### src/rtl/prog_loader.sv
// prog_loader: receives a program as a byte stream, packs byte pairs into
// 9-bit instructions, writes them into the instruction RAM, and then
// sequences the processor through init (cpu_start), run and halt.
// The header carries the instruction count in little-endian byte order.
// A_W is assumed to lie between 8 and 15 so the count high byte carries
// bits A_W:8.
module prog_loader #(
    parameter int A_W          = 10,
    parameter int I_W          = 9,
    parameter int START_CYCLES = 2
) (
    input  logic           CLK,
    input  logic           reset,
    input  logic           load_req,
    input  logic [7:0]     rx_data,
    input  logic           rx_valid,
    output logic           rx_ready,
    output logic           inst_wr_en,
    output logic [A_W-1:0] inst_wr_addr,
    output logic [I_W-1:0] inst_wr_data,
    output logic           cpu_start,
    input  logic           cpu_halt,
    output logic           busy,
    output logic           done,
    output logic           error,
    output logic [A_W:0]   inst_count
);

    localparam logic [3:0] IDLE    = 4'd0;
    localparam logic [3:0] HDR_LO  = 4'd1;
    localparam logic [3:0] HDR_HI  = 4'd2;
    localparam logic [3:0] INST_LO = 4'd3;
    localparam logic [3:0] INST_HI = 4'd4;
    localparam logic [3:0] START   = 4'd5;
    localparam logic [3:0] RUN     = 4'd6;
    localparam logic [3:0] DONE    = 4'd7;
    localparam logic [3:0] ERR     = 4'd8;

    // Start counter is wide enough to reach START_CYCLES; in RUN it is
    // reused as a "first cycle already seen" flag.
    localparam int SC_W = (START_CYCLES < 1) ? 1 : $clog2(START_CYCLES + 1);
    localparam logic [SC_W-1:0] SC_LAST = SC_W'(START_CYCLES);
    localparam logic [SC_W-1:0] SC_ONE  = SC_W'(1);
    localparam logic [A_W:0]    PTR_ONE = (A_W+1)'(1);
    localparam logic [A_W:0]    MAX_COUNT = PTR_ONE << A_W;

    logic [3:0]      state_q, state_d;
    logic [7:0]      cnt_lo_q, cnt_lo_d;
    logic [A_W:0]    count_q, count_d;
    logic [7:0]      lo_byte_q, lo_byte_d;
    logic [A_W:0]    wptr_q, wptr_d;
    logic [SC_W-1:0] start_cnt_q, start_cnt_d;
    logic            wr_en_q, wr_en_d;
    logic [A_W-1:0]  wr_addr_q, wr_addr_d;
    logic [I_W-1:0]  wr_data_q, wr_data_d;

    logic            byte_acc;
    logic [A_W:0]    hdr_count;
    logic [7:0]      hdr_extra;
    logic [A_W:0]    wptr_inc;
    logic            hdr_bad;

    // rx_ready depends on state only, so a waiting byte never influences it.
    assign rx_ready = (state_q == HDR_LO) || (state_q == HDR_HI) ||
                      (state_q == INST_LO) || (state_q == INST_HI);
    assign byte_acc = rx_valid && rx_ready;

    // Status decode: the processor is held in init everywhere except while
    // it runs or sits halted after a good load.
    assign cpu_start = !((state_q == RUN) || (state_q == DONE));
    assign busy      = !((state_q == IDLE) || (state_q == DONE) || (state_q == ERR));
    assign done      = (state_q == DONE);
    assign error     = (state_q == ERR);

    assign inst_wr_en   = wr_en_q;
    assign inst_wr_addr = wr_addr_q;
    assign inst_wr_data = wr_data_q;
    assign inst_count   = count_q;

    // Header decode: count high bits come from the low bits of the byte;
    // any bit above them makes the header malformed.
    assign hdr_count = {rx_data[A_W-8:0], cnt_lo_q};
    assign hdr_extra = rx_data >> (A_W - 7);
    assign hdr_bad   = (hdr_extra != 8'd0) || (hdr_count == '0) || (hdr_count > MAX_COUNT);
    assign wptr_inc  = wptr_q + PTR_ONE;

    // Next-state and datapath decode for the loader/run sequencer.
    always_comb begin
        state_d     = state_q;
        cnt_lo_d    = cnt_lo_q;
        count_d     = count_q;
        lo_byte_d   = lo_byte_q;
        wptr_d      = wptr_q;
        start_cnt_d = start_cnt_q;
        wr_en_d     = 1'b0;
        wr_addr_d   = wr_addr_q;
        wr_data_d   = wr_data_q;

        case (state_q)
            IDLE, DONE, ERR: begin
                if (load_req) begin
                    state_d     = HDR_LO;
                    wptr_d      = '0;
                    start_cnt_d = '0;
                end
            end
            HDR_LO: begin
                if (byte_acc) begin
                    cnt_lo_d = rx_data;
                    state_d  = HDR_HI;
                end
            end
            HDR_HI: begin
                if (byte_acc) begin
                    count_d = hdr_count;
                    state_d = hdr_bad ? ERR : INST_LO;
                end
            end
            INST_LO: begin
                if (byte_acc) begin
                    lo_byte_d = rx_data;
                    state_d   = INST_HI;
                end
            end
            INST_HI: begin
                if (byte_acc) begin
                    if (rx_data[7:1] != 7'd0) begin
                        // Malformed high byte: drop the instruction entirely.
                        state_d = ERR;
                    end else begin
                        wr_en_d   = 1'b1;
                        wr_addr_d = wptr_q[A_W-1:0];
                        wr_data_d = {rx_data[0], lo_byte_q};
                        wptr_d    = wptr_inc;
                        if (wptr_inc == count_q) begin
                            state_d     = START;
                            start_cnt_d = '0;
                        end else begin
                            state_d = INST_LO;
                        end
                    end
                end
            end
            START: begin
                // First START cycle carries the last write strobe; the
                // following START_CYCLES cycles keep the PC in init.
                if (start_cnt_q == SC_LAST) begin
                    state_d     = RUN;
                    start_cnt_d = '0;
                end else begin
                    start_cnt_d = start_cnt_q + SC_ONE;
                end
            end
            RUN: begin
                // Halt may still be stale from a previous run in the first
                // cycle, so it is only honoured from the second cycle on.
                if (start_cnt_q == '0) begin
                    start_cnt_d = SC_ONE;
                end else if (cpu_halt) begin
                    state_d = DONE;
                end
            end
            default: begin
                state_d = IDLE;
            end
        endcase
    end

    // State and datapath registers; reset is immediate and leaves the CPU held.
    always_ff @(posedge CLK or posedge reset) begin
        if (reset) begin
            state_q     <= IDLE;
            cnt_lo_q    <= '0;
            count_q     <= '0;
            lo_byte_q   <= '0;
            wptr_q      <= '0;
            start_cnt_q <= '0;
            wr_en_q     <= 1'b0;
            wr_addr_q   <= '0;
            wr_data_q   <= '0;
        end else begin
            state_q     <= state_d;
            cnt_lo_q    <= cnt_lo_d;
            count_q     <= count_d;
            lo_byte_q   <= lo_byte_d;
            wptr_q      <= wptr_d;
            start_cnt_q <= start_cnt_d;
            wr_en_q     <= wr_en_d;
            wr_addr_q   <= wr_addr_d;
            wr_data_q   <= wr_data_d;
        end
    end

endmodule

### config.mk
export PLATFORM = ihp-sg13g2
export DESIGN_NAME = prog_loader
export DESIGN_NICKNAME = d
export VERILOG_FILES = /design/src/rtl/prog_loader.sv
export SDC_FILE = /design/constraint.sdc
export NUM_CORES = 1
export LEC_CHECK = 0
export CAP_MARGIN = 40
export CORE_MARGIN = 25
export CORE_UTILIZATION = 65
export CTS_BUF_LIST = sg13g2_buf_2 sg13g2_buf_4 sg13g2_buf_8
export CTS_CLUSTER_SIZE = 7
export DETAILED_ROUTE_END_ITERATION = 8
export DONT_BUFFER_PORTS = 1
export PLACE_DENSITY_LB_ADDON = 0.05
export SLEW_MARGIN = 20
export SYNTH_ARGS = -nofsm -noshare
export SYNTH_HDL_FRONTEND = slang
export SYNTH_SLANG_ARGS = --single-unit
export TNS_END_PERCENT = 5
### constraint.sdc
create_clock -name CLK -period 5.1 [get_ports CLK]
set_input_delay 1.02 -clock CLK [delete_from_list [all_inputs] [get_ports CLK]]
set_output_delay 1.02 -clock CLK [all_outputs]
set_load 0.05 [all_outputs]
==> reports/metrics.yaml, run 1 <==
status: "complete, but fails checks"
violations: "max-fanout violations"
clkLatencyLatePin_ps: 330
p_clk_frac: 0.215
synth.distinct_cells: 33
drc: 0
internal_power_mw: 1.24
synthTopCellsByArea: "dfrbpq_1 (52%), mux2_1 (12%), o21ai_1 (5.2%), nand2_1 (2.5%), nor2_1 (2.4%)"
die_w_microns: 146
avgSynthCellArea_sq_um: 18.6
drv_cap: 0
cts_made_buffers: 17
clk_pin_slew_ps: 30
ff2ff_setup_slack_ps: 3020
drt_iter0_markers: 161
tightestPinTransition_ps: 767
io_pins: 49
yosysMostFrequentCell: "dfrbpq_1"
netlist_instances: 322
yosys_warnings: 1
place_hpwl_microns: 8480
wire_per_inst_microns: 31.4
synth_top_flop_cell: "dfrbpq_1"
num_rows: 24
critPathLaunchType: "flip-flop"
routed-via-count: 2389
dieArea_sq_mm: 0.0213
dpl_worst_slack_ps: 2590
critPathKind: "flip-flop to output pin"
top_usage_layer: "Metal2"
grt_max_degree: 17
grt_pass1_vias: 2527
grt_util_metal3: 0.112
switching_power_mw: 0.468
fillers: 385
comb_power_share: 0.191
globalRoutemetal2Util: 0.184
skew_ps: 5.05
antenna_found_initial: 0
clock_tree.buffer_depth: 2
slew_violations: 0
taps: 0
swShare: 0.274
cts_root_buffer: "buf_4"
cts_resized: 0
setup_viol: 0
post-cts-setup-buffers: 0
cts.sinks: 64
syn_to_final_growth_pct: 6.16
drive_gt1_frac: 0.0667
fp.dieH_microns: 146
yosys.area.top_type: "dfrbpq_1"
fin_setup_tns_ps: 0
peakVddDrop_mv: 1.92
netlist_area_sq_mm: 0.00598
htree_num_levels: 4
drt_wl_total_microns: 10800
hp-class: "flip-flop to flip-flop"
synth_top_area_share: 0.524
ys_seq_area_frac: 0.524
rsz0062_at_grt: "no"
slew_headroom: 0.694
grt_pass1_wl_microns: 17200
io_buffers: 0
synth_common_cells: "dfrbpq_1 (64), mux2_1 (41), o21ai_1 (34), nand2_1 (21), nor2_1 (20)"
crit_fanout: 8
grt_use_total: 0.0720
end_kind: "output pin"
ys_ff_latch: 64
p_leak_nw: 178
first_pass_iters: 4
grt.metal4_usage: 0
globalRouteOverflowTotal: 0
powerDensity_mw_per_mm2: 269
cts_tree: "built"
ant_nets: 0
start_util: 0.694
gp_congestion: 0.487
p_total_mw: 1.71
crit_required_ps: 4080
seqPwrFrac: 0.595
antenna_cells: 0
layout_setup_ws_ps: 2600
finalCritPeriodShare: 0.490
hold_violations: 0
finalCriticalPeriod_ps: 2500
fin_nets: 360
cp.arrival_ps: 1480
cts_hold_buf: 0
fmax_mhz: 400
vias_per_cell: 6.92
drv_fanout: 1
design.core.area_sq_mm: 0.00862
synth_nets: 335
## layout make-up
cell class / count / area (sq um) / area share
Sequential cell: 64 / 3140 / 0.494
Inverter: 18 / 98.0 / 0.0154
Clock buffer: 17 / 392 / 0.0617
Multi-Input combinational cell: 223 / 2560 / 0.403
Timing Repair Buffer: 23 / 167 / 0.0263
## logic make-up after synthesis
family,after synthesis,share of synthesized area
AO/OA/AOI/OAI,64,0.105
XOR/XNOR,10,0.0243
buffers and inverters,35,0.0482
flip-flops,64,0.524
multiplexers,42,0.128
AND/OR/NAND/NOR,107,0.171
## sequential cells by signal (all words and copies together), names as in the netlist
| name | count |
|---|---|
| inst_count | 11 |
| wptr_q | 11 |
| inst_wr_addr | 10 |
| inst_wr_data | 9 |
| cnt_lo_q | 8 |
| lo_byte_q | 8 |
| state_q | 4 |
| start_cnt_q | 2 |
| inst_wr_en | 1 |
## power by group through the flow
stage	combinational [mW]	sequential, mW	clock, mW
after floorplan	0.284	0.982	0
after global placement	0.316	1.02	0
after detailed placement	0.322	1.02	0
after CTS	0.325	1.02	0.373
after global routing	0.360	1.03	0.394
final	0.326	1.02	0.367
## worst paths after layout
kind,startpoint,cells past startpoint,to
worst min register to register,wptr_q[1],2,wptr_q[1]
max in group asynchronous,reset,4,inst_count[4]
worst min-delay path,wptr_q[1],2,wptr_q[1]
worst max-delay path,state_q[1],3,rx_ready
min in group asynchronous,reset,1,inst_wr_addr[6]
worst max register to register,state_q[1],7,state_q[1]
## cell usage in the layout (no fill, tap or decap), drive strengths merged, types with 8 or more instances in the layout
cell / n
dfrbpq: 64
mux2: 42
buf: 40
o21ai: 34
nand2: 21
nor2: 20
inv: 18
a21oi: 14
nand2b: 9
a22oi: 9
nand3: 8
nand4: 8
nor3: 8
## stage by stage
stage	util	cell area (sq um)	hold slack, ps	instances
2_1_floorplan	-	5980	283	322
3_3_place_gp	0.691	5960	292	328
3_5_place_dp	0.691	5960	297	328
4_1_cts	0.737	6350	306	345
5_1_grt	0.737	6350	324	345
6_report	0.737	6350	310	345
## metal layers
layer / vias to the layer above / routed length (microns)
Metal1: 1240 / -
Metal2: 1115 / 5840
Metal3: 34 / 4730
Metal4: 0 / 257
Metal5: - / 0
## critical path, cell delays in order, from the launching register on
cell and delay [ps]:
dfrbpq_1 270, buf_1 160, nor3_1 100, nor3_1 620
Power figures use the tool's default switching activity.
==> run 2: changes to the inputs <==
- CORE_UTILIZATION: 65 -> 63
- clock period: 5.1 -> 2.3 ns (I/O delays scaled with it)
==> reports/metrics.yaml, run 2 (synthesis gave the netlist of run 1 again) <==
final_cell_mix: "dfrbpq_1 (64), mux2_1 (41), o21ai_1 (34)"
top_layer_used: "Metal5"
fin_setup_tns_ps: 0  # unchanged
finalCriticalPeriod_ps: 1870
dr_wl_metal4_microns: 361  # +40%
grt_max_degree: 17  # unchanged
crit_top_cell: "nand4_1"
routed-via-count: 2458  # +2.9%
cp.arrival_ps: 2070  # +590 ps
syn_to_final_growth_pct: 6.79
clkLatencyLatePin_ps: 320  # about the same
setup_viol: 0  # unchanged
drive_gt1_frac: 0.0686  # +0.00190
seqPwrFrac: 0.588  # -0.007
p_leak_nw: 209  # +17%
drv_cap: 0  # unchanged
vias_per_cell: 7.02  # +1.4%
critPathKind: "flip-flop to flip-flop"
clock_tree.buffer_depth: 2  # unchanged
grt_pass1_wl_microns: 17200  # about the same
hold_violations: 0  # unchanged
final_common_cell: "dfrbpq_1"
critPathMaxStageDelay_ps: 260  # -360 ps
cp_cell_sequence: "buf_1 -> and4_2 -> nand4_1 -> a221oi_1 -> nand4_1 -> nor4_2 -> nor2_1 -> or4_1"
die_w_microns: 147  # +1.0%
powerDensity_mw_per_mm2: 594  # +120%
dieArea_sq_mm: 0.0217  # +2.1%
path_buf_inv: 1  # unchanged
cts_tree: "built"
drv_fanout: 1  # unchanged
start_util: 0.653  # -0.0410
violations: "max-fanout violations"
utilization: 0.697  # -0.0393
antenna_cells: 0  # unchanged
crit_fanout: 7  # -1
drt_wl_total_microns: 10900  # +0.52%
wl_metal2_microns: 5700  # -2.3%
internal_power_mw: 2.76  # +120%
ant_nets: 0  # unchanged
clk_pin_slew_ps: 30  # about the same
crit_required_ps: 2500  # -1580 ps
cts_resized: 0  # unchanged
slew_violations: 0  # unchanged
design.core.area_sq_mm: 0.00916  # +6.3%
drc: 0  # unchanged
io_pins: 49  # unchanged
cts_made_buffers: 17  # unchanged
slew_headroom: 0.810  # +0.116
globalRouteOverflowTotal: 0  # unchanged
taps: 0  # unchanged
finalCritPeriodShare: 0.812
tightestPinTransition_ps: 476  # -291 ps
drt_iter0_markers: 193  # +20%
comb_power_share: 0.196  # +0.005
post-cts-setup-buffers: 0  # unchanged
antenna_found_initial: 0  # unchanged
switching_power_mw: 1.04  # +120%
num_rows: 25  # +4.2%
status: "complete, but fails checks"
io_buffers: 0  # unchanged
gp_congestion: 0.496  # +1.7%
wire_per_inst_microns: 31.1  # -0.92%
cts_root_buffer: "buf_4"
htree_num_levels: 4  # unchanged
crit_family: "simple AND/OR/NAND/NOR gates"
rsz0062_at_grt: "no"
hp-class: "input port to flip-flop"
end_kind: "flip-flop"
p_clk_frac: 0.216  # about the same
fp.dieH_microns: 147  # +1.0%
grt_pass1_vias: 2501  # -1.0%
first_pass_iters: 4  # unchanged
fmax_mhz: 536
peakVddDrop_mv: 4.25  # +120%
grt_use_total: 0.0716  # -0.000463
swShare: 0.274  # about the same
critPathLaunchType: "flip-flop"
slowest_stage: "nor4_2"
wl_metal3_microns: 4810  # +1.6%
cts.sinks: 64  # unchanged
fin_nets: 365  # +1.4%
place_hpwl_microns: 8270  # -2.5%
cts_hold_buf: 0  # unchanged
skew_ps: 3.55  # -1.50 ps
==> run 2: cell types whose count changed in the layout (fill, tap and decap cells not counted) <==
cell / change
buf_1: +4
buf_2: +1
==> run 2: per-layer routing <==
layer,vias up,GRT usage
Metal3,58,0.110
Metal4,3,0.00148
Metal1,1251,-
Metal5,-,0
Metal2,1146,0.183
==> run 2: per-stage QoR <==
step	std cells	power (mW)	setup WS (ps)	hold WS, ps	area (sq um)
global route	350	3.98	293	231	6390
CTS	350	3.82	446	250	6390
detailed placement	333	3.00	408	308	6000
global placement	333	2.99	482	301	6000
floorplan	322	2.81	511	283	5980
finish	350	3.80	433	265	6390
==> run 2: cell type report <==
cell class	count	area (sq um)
Multi-Input combinational cell	223	2560
Fill cell	435	2770
Clock buffer	17	392
Timing Repair Buffer	28	205
Sequential cell	64	3140
Inverter	18	98.0
==> run 2: path summary, 6_finish.rpt <==
path / from / endpoint / slack, ps / depth (start not counted)
min reg2reg: lo_byte_q[5] / inst_wr_data[5] / 310 / 1
min in group asynchronous: reset / wptr_q[8] / 430 / 1
max: wptr_q[0] / state_q[1] / 430 / 8
max in group asynchronous: reset / inst_count[9] / 1380 / 3
max reg2reg: wptr_q[0] / state_q[1] / 430 / 8
min: rx_data[5] / cnt_lo_q[5] / 260 / 1
==> run 2: power by group through the flow <==
stage               clock network (mW)  logic [mW]  registers (mW)
floorplan                            0       0.629            2.18
global placement                     0       0.723            2.26
detailed placement                   0       0.733            2.26
CTS                              0.832       0.743            2.25
global route                     0.883       0.823            2.28
finish                           0.819       0.745            2.23
